$ cat src/rtl/alu_cmd_sequencer_if.sv
// Command and response channels between a requester and alu_cmd_sequencer.
// The requester drives the master side, and the sequencer implements the slave side.
interface alu_cmd_sequencer_if #(
  parameter int unsigned IN_WIDTH  = 8,
  parameter int unsigned TAG_WIDTH = 4
);
  logic                   cmd_valid;
  logic                   cmd_ready;
  logic [3:0]             cmd_opcode;
  logic [IN_WIDTH-1:0]    cmd_a;
  logic [IN_WIDTH-1:0]    cmd_b;
  logic [TAG_WIDTH-1:0]   cmd_tag;

  logic                   rsp_valid;
  logic                   rsp_ready;
  logic [2*IN_WIDTH-1:0]  rsp_result;
  logic [2:0]             rsp_flags;
  logic [TAG_WIDTH-1:0]   rsp_tag;
  logic                   rsp_error;

  modport master (
    output cmd_valid, cmd_opcode, cmd_a, cmd_b, cmd_tag, rsp_ready,
    input  cmd_ready, rsp_valid, rsp_result, rsp_flags, rsp_tag, rsp_error
  );

  modport slave (
    input  cmd_valid, cmd_opcode, cmd_a, cmd_b, cmd_tag, rsp_ready,
    output cmd_ready, rsp_valid, rsp_result, rsp_flags, rsp_tag, rsp_error
  );
endinterface

$ cat src/rtl/alu_cmd_sequencer.sv
// Sequences one command at a time onto a combinational ALU, waits a per-opcode
// settle window, and returns the captured result. Illegal opcodes and divide-by-zero are trapped locally.
module alu_cmd_sequencer #(
  parameter int unsigned IN_WIDTH      = 8,
  parameter int unsigned TAG_WIDTH     = 4,
  parameter int unsigned SETTLE_CYCLES = 1,
  parameter int unsigned MULDIV_SETTLE = 2
) (
  input  logic                  clk,
  input  logic                  rst_n,
  alu_cmd_sequencer_if.slave    bus,
  output logic [IN_WIDTH-1:0]   alu_a_o,
  output logic [IN_WIDTH-1:0]   alu_b_o,
  output logic [3:0]            alu_opcode_o,
  output logic                  alu_enable_o,
  input  logic [2*IN_WIDTH-1:0] alu_result_i,
  input  logic                  alu_greater_i,
  input  logic                  alu_equal_i,
  input  logic                  alu_less_i,
  output logic [15:0]           op_count_o
);

  localparam logic [3:0] OP_MUL = 4'b0111;
  localparam logic [3:0] OP_DIV = 4'b1000;
  localparam logic [3:0] OP_CMP = 4'b1001;

  localparam int unsigned MAX_SETTLE = (SETTLE_CYCLES > MULDIV_SETTLE) ? SETTLE_CYCLES : MULDIV_SETTLE;
  localparam int unsigned CNT_W      = (MAX_SETTLE > 1) ? $clog2(MAX_SETTLE) : 1;
  localparam logic [CNT_W-1:0] SETTLE_LOAD = CNT_W'(SETTLE_CYCLES - 1);
  localparam logic [CNT_W-1:0] MULDIV_LOAD = CNT_W'(MULDIV_SETTLE - 1);

  typedef enum logic [1:0] {IDLE, EXEC, RESP} state_e;

  state_e                 state_q, state_d;
  logic [CNT_W-1:0]       cnt_q, cnt_d;
  logic [IN_WIDTH-1:0]    alu_a_q, alu_a_d;
  logic [IN_WIDTH-1:0]    alu_b_q, alu_b_d;
  logic [3:0]             alu_op_q, alu_op_d;
  logic [TAG_WIDTH-1:0]   tag_q, tag_d;
  logic [2*IN_WIDTH-1:0]  rsp_result_q, rsp_result_d;
  logic [2:0]             rsp_flags_q, rsp_flags_d;
  logic [TAG_WIDTH-1:0]   rsp_tag_q, rsp_tag_d;
  logic                   rsp_error_q, rsp_error_d;
  logic [15:0]            op_count_q, op_count_d;

  logic cmd_err;
  logic cmd_muldiv;

  assign cmd_err    = (bus.cmd_opcode >= 4'b1010) ||
                      ((bus.cmd_opcode == OP_DIV) && (bus.cmd_b == '0));
  assign cmd_muldiv = (bus.cmd_opcode == OP_MUL) || (bus.cmd_opcode == OP_DIV);

  // The response fields are loaded only on entry to RESP, so they stay stable
  // through EXEC and backpressure. The tag is staged in tag_q until then.
  always_comb begin
    state_d      = state_q;
    cnt_d        = cnt_q;
    alu_a_d      = alu_a_q;
    alu_b_d      = alu_b_q;
    alu_op_d     = alu_op_q;
    tag_d        = tag_q;
    rsp_result_d = rsp_result_q;
    rsp_flags_d  = rsp_flags_q;
    rsp_tag_d    = rsp_tag_q;
    rsp_error_d  = rsp_error_q;
    op_count_d   = op_count_q;

    case (state_q)
      IDLE: begin
        if (bus.cmd_valid) begin
          tag_d = bus.cmd_tag;
          if (cmd_err) begin
            rsp_result_d = '0;
            rsp_flags_d  = '0;
            rsp_error_d  = 1'b1;
            rsp_tag_d    = bus.cmd_tag;
            state_d      = RESP;
          end else begin
            alu_a_d  = bus.cmd_a;
            alu_b_d  = bus.cmd_b;
            alu_op_d = bus.cmd_opcode;
            cnt_d    = cmd_muldiv ? MULDIV_LOAD : SETTLE_LOAD;
            state_d  = EXEC;
          end
        end
      end
      EXEC: begin
        if (cnt_q == '0) begin
          rsp_result_d = alu_result_i;
          rsp_flags_d  = (alu_op_q == OP_CMP) ? {alu_greater_i, alu_equal_i, alu_less_i} : 3'b000;
          rsp_error_d  = 1'b0;
          rsp_tag_d    = tag_q;
          state_d      = RESP;
        end else begin
          cnt_d = cnt_q - 1'b1;
        end
      end
      RESP: begin
        if (bus.rsp_ready) begin
          op_count_d = op_count_q + 16'd1;
          state_d    = IDLE;
        end
      end
      default: state_d = IDLE;
    endcase
  end

  always_ff @(posedge clk or negedge rst_n) begin
    if (!rst_n) begin
      state_q      <= IDLE;
      cnt_q        <= '0;
      alu_a_q      <= '0;
      alu_b_q      <= '0;
      alu_op_q     <= '0;
      tag_q        <= '0;
      rsp_result_q <= '0;
      rsp_flags_q  <= '0;
      rsp_tag_q    <= '0;
      rsp_error_q  <= 1'b0;
      op_count_q   <= '0;
    end else begin
      state_q      <= state_d;
      cnt_q        <= cnt_d;
      alu_a_q      <= alu_a_d;
      alu_b_q      <= alu_b_d;
      alu_op_q     <= alu_op_d;
      tag_q        <= tag_d;
      rsp_result_q <= rsp_result_d;
      rsp_flags_q  <= rsp_flags_d;
      rsp_tag_q    <= rsp_tag_d;
      rsp_error_q  <= rsp_error_d;
      op_count_q   <= op_count_d;
    end
  end

  assign bus.cmd_ready  = (state_q == IDLE);
  assign bus.rsp_valid  = (state_q == RESP);
  assign bus.rsp_result = rsp_result_q;
  assign bus.rsp_flags  = rsp_flags_q;
  assign bus.rsp_tag    = rsp_tag_q;
  assign bus.rsp_error  = rsp_error_q;

  assign alu_enable_o = (state_q == EXEC);
  assign alu_a_o      = alu_a_q;
  assign alu_b_o      = alu_b_q;
  assign alu_opcode_o = alu_op_q;
  assign op_count_o   = op_count_q;

endmodule

$ cat src/flat_wrapper.sv
// flat-port wrapper written by rule: the top's interface ports become plain ports
module alu_cmd_sequencer_flat 
#(
  parameter int unsigned IN_WIDTH      = 8,
  parameter int unsigned TAG_WIDTH     = 4,
  parameter int unsigned SETTLE_CYCLES = 1,
  parameter int unsigned MULDIV_SETTLE = 2
)
  (clk, rst_n, alu_a_o, alu_b_o, alu_opcode_o, alu_enable_o, alu_result_i, alu_greater_i, alu_equal_i, alu_less_i, op_count_o, bus_cmd_valid, bus_cmd_opcode, bus_cmd_a, bus_cmd_b, bus_cmd_tag, bus_rsp_ready, bus_cmd_ready, bus_rsp_valid, bus_rsp_result, bus_rsp_flags, bus_rsp_tag, bus_rsp_error);
  alu_cmd_sequencer_if #(.IN_WIDTH(IN_WIDTH), .TAG_WIDTH(TAG_WIDTH)) bus_i ();
  input  logic clk;
  input  logic rst_n;
  output logic [IN_WIDTH-1:0] alu_a_o;
  output logic [IN_WIDTH-1:0] alu_b_o;
  output logic [3:0] alu_opcode_o;
  output logic alu_enable_o;
  input  logic [2*IN_WIDTH-1:0] alu_result_i;
  input  logic alu_greater_i;
  input  logic alu_equal_i;
  input  logic alu_less_i;
  output logic [15:0] op_count_o;
  input wire logic [$bits(bus_i.cmd_valid)-1:0] bus_cmd_valid;
  input wire logic [$bits(bus_i.cmd_opcode)-1:0] bus_cmd_opcode;
  input wire logic [$bits(bus_i.cmd_a)-1:0] bus_cmd_a;
  input wire logic [$bits(bus_i.cmd_b)-1:0] bus_cmd_b;
  input wire logic [$bits(bus_i.cmd_tag)-1:0] bus_cmd_tag;
  input wire logic [$bits(bus_i.rsp_ready)-1:0] bus_rsp_ready;
  output wire logic [$bits(bus_i.cmd_ready)-1:0] bus_cmd_ready;
  output wire logic [$bits(bus_i.rsp_valid)-1:0] bus_rsp_valid;
  output wire logic [$bits(bus_i.rsp_result)-1:0] bus_rsp_result;
  output wire logic [$bits(bus_i.rsp_flags)-1:0] bus_rsp_flags;
  output wire logic [$bits(bus_i.rsp_tag)-1:0] bus_rsp_tag;
  output wire logic [$bits(bus_i.rsp_error)-1:0] bus_rsp_error;
  assign bus_i.cmd_valid = bus_cmd_valid;
  assign bus_i.cmd_opcode = bus_cmd_opcode;
  assign bus_i.cmd_a = bus_cmd_a;
  assign bus_i.cmd_b = bus_cmd_b;
  assign bus_i.cmd_tag = bus_cmd_tag;
  assign bus_i.rsp_ready = bus_rsp_ready;
  assign bus_cmd_ready = bus_i.cmd_ready;
  assign bus_rsp_valid = bus_i.rsp_valid;
  assign bus_rsp_result = bus_i.rsp_result;
  assign bus_rsp_flags = bus_i.rsp_flags;
  assign bus_rsp_tag = bus_i.rsp_tag;
  assign bus_rsp_error = bus_i.rsp_error;
  alu_cmd_sequencer #(.IN_WIDTH(IN_WIDTH), .TAG_WIDTH(TAG_WIDTH), .SETTLE_CYCLES(SETTLE_CYCLES), .MULDIV_SETTLE(MULDIV_SETTLE)) u_core (.clk(clk), .rst_n(rst_n), .bus(bus_i), .alu_a_o(alu_a_o), .alu_b_o(alu_b_o), .alu_opcode_o(alu_opcode_o), .alu_enable_o(alu_enable_o), .alu_result_i(alu_result_i), .alu_greater_i(alu_greater_i), .alu_equal_i(alu_equal_i), .alu_less_i(alu_less_i), .op_count_o(op_count_o));
endmodule
$ cat config.mk
export PLATFORM = ihp-sg13g2
export DESIGN_NAME = alu_cmd_sequencer_flat
export DESIGN_NICKNAME = d
export VERILOG_FILES = /design/src/rtl/alu_cmd_sequencer_if.sv /design/src/rtl/alu_cmd_sequencer.sv /design/src/flat_wrapper.sv
export SDC_FILE = /design/constraint.sdc
export NUM_CORES = 1
export LEC_CHECK = 0
export ABC_AREA = 0
export BUFFER_PORTS_ARGS = -buffer_cell sg13g2_buf_1
export CAP_MARGIN = 20
export CORE_MARGIN = 20
export CORE_UTILIZATION = 40
export DETAILED_ROUTE_END_ITERATION = 16
export PLACE_DENSITY = 0.68
export SLEW_MARGIN = 20
export SYNTH_ARGS = -nofsm -noshare
export SYNTH_HDL_FRONTEND = slang
export SYNTH_SLANG_ARGS = --single-unit
$ cat constraint.sdc
create_clock -name clk -period 2.43 [get_ports clk]
set_input_delay 0.486 -clock clk [delete_from_list [all_inputs] [get_ports clk]]
set_output_delay 0.486 -clock clk [all_outputs]
set_load 0.005 [all_outputs]
==> results of run 1 <==
[cell usage after synthesis (all sizes together) (3+ instances only)]
library cell  number  area [um^2]
xor2               4         58.1
nor3               3         34.5
nor4               3         43.5
mux2              27          501
nand2b             6         59.9
nand4              5         54.4
and2              22          200
xnor2             12          174
nand2             10         72.6
a21o              20          254
dfrbpq            67         3280
nor2               6         47.2
nand3              7         63.5
inv               12         65.3
buf                8          134
o21ai             10         90.7
[area by class of cell]
cell class,instances,share of cell area
clock buffers,17,0.0601
clock inverters,13,0.0109
flip-flops and latches,67,0.504
repair buffers,126,0.141
inverters,12,0.0100
multi-input cells,146,0.274
[worst max path at each step]
stage                 startpoint                 to  slack (ns)  cells past startpoint
2_1_floorplan  bus_cmd_opcode[1]  u_core.alu_a_o[2]        0.97                      7
3_3_place_gp   bus_cmd_opcode[1]  u_core.alu_a_o[5]        0.60                      6
3_5_place_dp   bus_cmd_opcode[1]  u_core.alu_a_o[6]        0.52                      6
4_1_cts        bus_cmd_opcode[1]  u_core.alu_b_o[4]        0.86                      7
5_1_grt        bus_cmd_opcode[1]  u_core.alu_b_o[3]        0.75                      7
6_report       bus_cmd_opcode[1]  u_core.alu_b_o[3]        0.85                      7
[critical path, stage by stage]
cell and delay [ns]:
buf_1 0.09, o21ai_1 0.20, and4_1 0.29, nor2b_2 0.27, buf_1 0.25, buf_1 0.15, o21ai_1 0.07
[layer usage]
metal   routed length [um]  track usage  up-vias  share of wire
Metal4                  78            0        0         0.0074
Metal3                4630       0.0994       14           0.44
Metal5                   0            0        -              0
Metal2                5760        0.152      909           0.55
Metal1                   -            -     1138              -
[flip-flops by register name, indices dropped and copies added, names as in the netlist]
signal and flops:
u_core.bus.rsp_tag 4, u_core.alu_a_o 8, u_core.alu_opcode_o 4, u_core.op_count_o 16
u_core.bus.rsp_error 1, u_core.cnt_q 1, u_core.bus.rsp_flags 3, u_core.tag_q 4
u_core.alu_b_o 8, u_core.bus.rsp_result 16, u_core.state_q 2
[power groups by stage]
stage | Sequential, mW | Combinational (mW) | Clock [mW]
floorplan | 2.18 | 0.413 | 0
global placement | 2.19 | 0.708 | 0
detailed placement | 2.19 | 0.722 | 0
CTS | 2.18 | 0.725 | 0.848
global route | 2.21 | 0.787 | 0.899
finish | 2.17 | 0.697 | 0.831
[cell families after synthesis]
group / Yosys count / synth area share
compound gates: 32 / 0.0692
xor+xnor: 16 / 0.0441
flops: 67 / 0.623
buf+inv: 20 / 0.0379
simple gates: 71 / 0.131
mux: 27 / 0.0950
[stage by stage]
step | total power, mW | utilization | hold slack [ns] | cell area, um^2 | worst slack, ns
3_3_place_gp | 2.90 | 0.483 | 0.270 | 6050 | 0.596
3_5_place_dp | 2.92 | 0.483 | 0.272 | 6050 | 0.519
2_1_floorplan | 2.59 | - | 0.268 | 5270 | 0.975
5_1_grt | 3.90 | 0.520 | 0.294 | 6520 | 0.748
4_1_cts | 3.76 | 0.520 | 0.282 | 6520 | 0.865
6_report | 3.70 | 0.520 | 0.277 | 6520 | 0.848
==> flow_summary.ini, run 1 <==
[clocking]
tritoncts.num_buffers = 17
cts-root-to-sink-buffers = 2
cts_post_setup_buffers_inserted = 0
worst_skew_pair.late_latency_ns = 0.32
cts_hold_buf = 0
clock_tree_from_tritoncts = done
cts_sinks = 67
clk_transition_reported_paths_ns = 0.03
cts.root.buffer_cell = buf_4
resize_count_post_cts = 0
htree_levels = 4

[timing]
drv_slew = 0
final-setup-viol-count = 0
clock_skew_ns = 0.00467
rsz_0062_raised_after_global_routing = no
worst_slew_slack_as_a_fraction_of_its_limit = 0.817
worstMarginPinSlew_ns = 0.459
fin_crit_sh = 0.651
setup_tns_ns = 0
finalWorstPathRequiredPeriod_ns = 1.58
number_of_max_fanout_violations_in_the_final_report = 1
achievable_freq_mhz = 632
number_of_hold_violations_in_the_final_report = 0

[placement]
hpwl_um = 8300
place_inst = 351
numPortBuffers = 109
place.gp.congestion = 0.561

[global_routing]
gr-total-overflow = 0
grt.total_usage = 0.0613
grt_first_pass_wirelength_um = 15800
grt_antenna_before_repair = 0
grt_max_degree = 17
grt_pass1_vias = 2254

[job]
timing.max_cap.violations = 0

[worst_setup_path]
timing.rr.end = u_core.bus.rsp_result[0]
arrival_time_at_the_worst_endpoint_ns = 1.79
cp_data_required_time_ns = 2.64
ff2ff_setup_slack_ns = 1.05
setup.worst_path.start_class = input port
timing.reg2reg.worst_path_depth = 6
critical_path.max_fanout = 8
rr_startpoint = u_core.state_q[0]
worst_setup_path_end_kind = flop
kind_of_critical_path = in -> reg

[finish]
nets = 417
layout.cells.most_common = buf_1
post_route_cells_drive_above_1_share = 0.0814
leading_cell_types_in_the_layout_fill_and_taps_excluded = buf_1 (124), dfrbpq_1 (67), inv_1 (25)
area.growth.synth_to_final_pct = 23.6
nFillCells = 714
area.sequential_um2 = 3280
layoutNonFillerInstCount = 381
n_antenna_cell = 0
multi_input_area_um2 = 1790

[yosys]
synth.net_count = 280
synth_seq_cells = 67
yosysSeqAreaShare = 0.623
avgSynthCellArea_um2 = 22.6
ys.flop_type = dfrbpq_1
yosys.cell_types.count = 33
mappedNetlistArea_um2 = 5270
synth.yosys.warnings = 1
syn-instance-count = 233

[pwr]
power.share.switching = 0.207
power.clock.fraction = 0.225
power.share.combinational = 0.188
switchingPower_mw = 0.766
internal_power_mw = 2.93
leakagePower_nw = 411
p_seq_frac = 0.587
vdd_drop_max_v = 0.00418
cellPowerDensity_nw_per_um2 = 568

[drt]
avgViaCountPerCell = 5.41
wire_per_inst_um = 27.5
remaining_drc_errors = 0
detail-route-antenna-nets = 0
starting_drt_drc_count = 74
via_count = 2061
route.final.wire_length_um = 10500
firstDrtPassIters = 4

[run_status]
failing_checks = fanout limit
status = complete, but fails checks

[die]
fp.dieArea_um2 = 24000
row_count = 29
die_height_um = 155
taps = 0
die_width_um = 155
io_pins = 110
core_area_um2 = 12500
floorplan.initialDensity = 0.421

[worst_hold_path]
hold_path.startpoint = u_core.op_count_o[15]
worstHoldPathType = reg -> reg
hold_depth = 1
holdPathEnd = u_core.op_count_o[15]
Note: power is estimated with default switching activity, not from simulation.
==> run 2, diff against run 1 <==
Clock period 2.43 ns to 1.5 ns, I/O delays scaled along.
==> run 2 against run 1 <==
Effect of this change: the flow still finishes with violations (fanout limit); clock power is 60% higher; hold slack worse by 0.14 ns; wire length is 2.2% lower; critical path depth is 4 lower; worst setup slack worse by 0.66 ns; core utilization is 0.87 points higher; clock-buffer cell count stayed put; via count hardly changed; sequential share of layout area is 0.83 points lower; largest cell class unchanged.
==> flow_summary.ini, run 2 (synthesis results as in run 1) <==
[timing]
clock_skew_ns = 0.00236
worstMarginPinSlew_ns = 0.323
rsz_0062_raised_after_global_routing = no
number_of_hold_violations_in_the_final_report = 0
number_of_max_fanout_violations_in_the_final_report = 1
final-setup-viol-count = 0
fin_crit_sh = 0.874
finalWorstPathRequiredPeriod_ns = 1.31
worst_slew_slack_as_a_fraction_of_its_limit = 0.871
achievable_freq_mhz = 763
drv_slew = 0
hold_slack_ns = 0.139
setup_tns_ns = 0

[worst_setup_path]
worst-path-buf-inv = 2
cp-endpoint = alu_enable_o
ff2ff_setup_slack_ns = 0.24
rr_startpoint = u_core.state_q[1]
critical_path.top_delay_family = simple AND/OR/NAND/NOR gates
setup.worst_path.start_class = flop
arrival_time_at_the_worst_endpoint_ns = 1.01
slowest_cell_delay_on_critical_path_ns = 0.28
kind_of_critical_path = reg -> out
timing.critical_path.depth = 3
cp_slowest_cell = nand2b_1
critical_path.max_fanout = 8
cp_data_required_time_ns = 1.20
setup.worst_path.start = u_core.state_q[1]
timing.rr.end = u_core.bus.rsp_result[12]
crit_chain = nand2b_1 -> inv_1 -> buf_1
timing.reg2reg.worst_path_depth = 5
worst_setup_path_end_kind = primary output

[clocking]
cts.root.buffer_cell = buf_4
cts_hold_buf = 0
clk_transition_reported_paths_ns = 0.03
cts_sinks = 67
worst_skew_pair.late_latency_ns = 0.33
clock_tree_from_tritoncts = done
resize_count_post_cts = 0
htree_levels = 4
cts-root-to-sink-buffers = 2
tritoncts.num_buffers = 17
cts_post_setup_buffers_inserted = 0

[die]
row_count = 29
die_height_um = 155
die_width_um = 155
core_area_um2 = 12500
fp.dieArea_um2 = 24000
floorplan.initialDensity = 0.421
taps = 0
io_pins = 110

[finish]
final_core_utilization = 0.529
post_route_cells_drive_above_1_share = 0.0946
area.growth.synth_to_final_pct = 25.7
nets = 427
layout.cells.most_common = buf_1
n_antenna_cell = 0
leading_cell_types_in_the_layout_fill_and_taps_excluded = buf_1 (128), dfrbpq_1 (67), inv_1 (25)

[pwr]
cellPowerDensity_nw_per_um2 = 908
power.share.combinational = 0.194
power.share.switching = 0.205
internal_power_mw = 4.78
power.clock.fraction = 0.221
leakagePower_nw = 404
switchingPower_mw = 1.23
vdd_drop_max_v = 0.0163
p_seq_frac = 0.586

[drt]
via_count = 2059
wire_per_inst_um = 26.2
firstDrtPassIters = 4
remaining_drc_errors = 0
route.final.wire_length_um = 10200
detail-route-antenna-nets = 0
avgViaCountPerCell = 5.27
starting_drt_drc_count = 64

[run_status]
status = complete, but fails checks
failing_checks = fanout limit

[worst_hold_path]
worstHoldPathType = in -> reg

[global_routing]
grt_pass1_vias = 2336
grt_first_pass_wirelength_um = 15900
grt.total_usage = 0.0611
gr-total-overflow = 0
grt_max_degree = 17
grt_antenna_before_repair = 0

[placement]
hpwl_um = 8400
place.gp.congestion = 0.557
numPortBuffers = 109

[job]
timing.max_cap.violations = 0
## run 2: how the worst min path moves through the flow
stage | startpoint | endpoint | slack (ns) | cells after the start
global route | bus_cmd_b[1] | u_core.alu_b_o[1] | 0.13 | 3
finish | bus_cmd_b[1] | u_core.alu_b_o[1] | 0.14 | 3
floorplan | u_core.op_count_o[15] | u_core.op_count_o[15] | 0.27 | 1
global placement | u_core.op_count_o[15] | u_core.op_count_o[15] | 0.27 | 1
detailed placement | u_core.op_count_o[15] | u_core.op_count_o[15] | 0.27 | 1
CTS | bus_cmd_b[1] | u_core.alu_b_o[1] | 0.13 | 3
## run 2: cell type report
| cell class | instances | area (um^2) |
|---|---|---|
| inverters | 12 | 65.3 |
| multi-input cells | 146 | 1790 |
| clock inverters | 13 | 70.8 |
| fillers | 715 | 5900 |
| flip-flops and latches | 67 | 3280 |
| clock buffers | 17 | 392 |
| repair buffers | 136 | 1030 |
## run 2: power groups by stage
| stage | Sequential (mW) | Clock [mW] | Combinational, mW |
|---|---|---|---|
| floorplan | 3.53 | 0 | 0.668 |
| global placement | 3.54 | 0 | 1.18 |
| detailed placement | 3.55 | 0 | 1.20 |
| CTS | 3.53 | 1.36 | 1.21 |
| global route | 3.58 | 1.44 | 1.32 |
| finish | 3.52 | 1.33 | 1.16 |
## run 2: routing by layer
layer   GRT usage  wire length (um)  vias up
Metal5          0                 0        -
Metal4          0                22        0
Metal3     0.0997              4660        6
Metal2      0.151              5550      895
Metal1          -                 -     1158
## run 2: stage by stage
stage               instance area [um^2]  power [mW]  instances  worst slack (ns)
floorplan                           5270        4.20        233             0.231
global placement                    6160        4.72        361             0.104
detailed placement                  6160        4.76        361            0.0736
CTS                                 6630        6.10        391             0.172
global route                        6630        6.34        391             0.124
finish                              6630        6.01        391             0.189
## run 2: worst register-to-register path, stage delays in order (launching register included)
cell,delay (ns)
dfrbpq_1,0.21
nand2b_1,0.28
nor2_2,0.26
buf_1,0.20
and2_1,0.13
a21o_1,0.07
==> run 3, diff against run 2 <==
Settings changed: CORE_UTILIZATION 40 to 50, PLACE_DENSITY 0.68 to 0.82.
==> run 3 against run 2 <==
Effect of this change: the flow still finishes with violations (fanout limit); clock-buffer cell count unchanged; sequential share of layout area unchanged; wire length rose by 0.98%; critical path depth is the same; via count rose by 3.3%; sequential cell count is the same; cell area unchanged; combinational power about the same; critical endpoint unchanged; maximum frequency down 0.92%; clock skew barely moved.
==> flow_summary.ini, run 3 (synthesis results as in run 1) <==
[run_status]
status = complete, but fails checks
failing_checks = fanout limit

[finish]
final_core_utilization = 0.659
area.growth.synth_to_final_pct = 25.7
nFillCells = 486
layoutNonFillerInstCount = 395
post_route_cells_drive_above_1_share = 0.0810
leading_cell_types_in_the_layout_fill_and_taps_excluded = buf_1 (137), dfrbpq_1 (67), inv_1 (25)
n_antenna_cell = 0
layout.cells.most_common = buf_1
nets = 431

[worst_setup_path]
critical_path.max_fanout = 8
worst_setup_path_end_kind = primary output
cp_slowest_cell = nand2b_1
kind_of_critical_path = reg -> out
cp_data_required_time_ns = 1.20
arrival_time_at_the_worst_endpoint_ns = 1.02
setup.worst_path.start_class = flop
slowest_cell_delay_on_critical_path_ns = 0.26
crit_chain = nand2b_1 -> inv_1 -> buf_1

[clocking]
cts_hold_buf = 0
clk_transition_reported_paths_ns = 0.03
clock_tree_from_tritoncts = done
cts-root-to-sink-buffers = 2
resize_count_post_cts = 0
worst_skew_pair.late_latency_ns = 0.33
htree_levels = 4
cts_sinks = 67
cts_post_setup_buffers_inserted = 0
tritoncts.num_buffers = 17
cts.root.buffer_cell = buf_4

[drt]
remaining_drc_errors = 0
via_count = 2126
avgViaCountPerCell = 5.38
wire_per_inst_um = 26.2
starting_drt_drc_count = 82
firstDrtPassIters = 4
route.final.wire_length_um = 10300
detail-route-antenna-nets = 0

[timing]
fin_crit_sh = 0.882
setup_tns_ns = 0
rsz_0062_raised_after_global_routing = no
worstMarginPinSlew_ns = 0.360
clock_skew_ns = 0.00243
achievable_freq_mhz = 756
worst_slew_slack_as_a_fraction_of_its_limit = 0.856
post-route-worst-setup-slack_ns = 0.177
final-setup-viol-count = 0
number_of_max_fanout_violations_in_the_final_report = 1
number_of_hold_violations_in_the_final_report = 0
drv_slew = 0
finalWorstPathRequiredPeriod_ns = 1.32

[placement]
place.gp.congestion = 0.518
hpwl_um = 8500
dpl_worst_slack_ns = 0.0985
numPortBuffers = 109
place_inst = 365

[global_routing]
grt_antenna_before_repair = 0
grt_max_degree = 17
grt_pass1_vias = 2346
gr-total-overflow = 0
grt.total_usage = 0.0723
grt_first_pass_wirelength_um = 15900

[pwr]
power.share.combinational = 0.195
switchingPower_mw = 1.25
leakagePower_nw = 254
p_seq_frac = 0.585
power.clock.fraction = 0.220
vdd_drop_max_v = 0.00885
fin_total_pwr_mw = 6.03
power.share.switching = 0.208
internal_power_mw = 4.78
cellPowerDensity_nw_per_um2 = 910

[die]
taps = 0
floorplan.initialDensity = 0.525
fp.dieArea_um2 = 20400
core_area_um2 = 10000
row_count = 26
die_height_um = 143
die_width_um = 143
io_pins = 110

[job]
timing.max_cap.violations = 0

[worst_hold_path]
worstHoldPathType = in -> reg
==> run 3: cell count changes in the layout (fill, tap and decap cells not counted), sizes merged <==
cell / before / now
buf: 153 / 157
==> run 3: worst max-delay path, delay by kind of cell, from the launching register on <==
family	cells	cell delay (ns)
simple gates	1	0.26
buf+inv	2	0.21
flops	1	0.23
==> run 3: per-stage QoR <==
stage                     hold slack, ns  instance area [um^2]
after global routing               0.136                  6630
after global placement             0.271                  6160
after floorplan                    0.268                  5270
after CTS                          0.143                  6630
after detailed placement           0.271                  6160
final                              0.145                  6630
==> run 3: power groups by stage <==
| stage | Combinational (mW) | Sequential, mW | Clock, mW |
|---|---|---|---|
| 2_1_floorplan | 0.668 | 3.53 | 0 |
| 3_3_place_gp | 1.16 | 3.54 | 0 |
| 3_5_place_dp | 1.21 | 3.55 | 0 |
| 4_1_cts | 1.22 | 3.54 | 1.35 |
| 5_1_grt | 1.33 | 3.59 | 1.42 |
| 6_report | 1.18 | 3.53 | 1.33 |
==> run 3: cell type report <==
cell class	instances	area [um^2]	share of cell area
flip-flops and latches	67	3280	0.495
repair buffers	140	1030	0.155
inverters	12	65.3	0.00986
clock buffers	17	392	0.0591
multi-input cells	146	1790	0.270
clock inverters	13	70.8	0.0107
==> run 3: metal layers <==
metal	routed length, um	GRT usage
Metal2	5590	0.184
Metal3	4620	0.114
Metal4	127	0
Metal5	0	0
==> run 3: path summary, 6_finish.rpt <==
check                                 startpoint                         to  slack [ns]  cells past startpoint
max in group asynchronous                  rst_n    u_core.bus.rsp_flags[1]        0.87                      3
min in group asynchronous                  rst_n      u_core.op_count_o[10]        0.33                      2
hold / removal                      bus_cmd_b[7]          u_core.alu_b_o[7]        0.15                      3
hold reg to reg            u_core.op_count_o[15]      u_core.op_count_o[15]        0.28                      1
setup / recovery               u_core.state_q[0]               alu_enable_o        0.18                      3
setup reg to reg               u_core.state_q[0]  u_core.bus.rsp_result[10]        0.26                      5
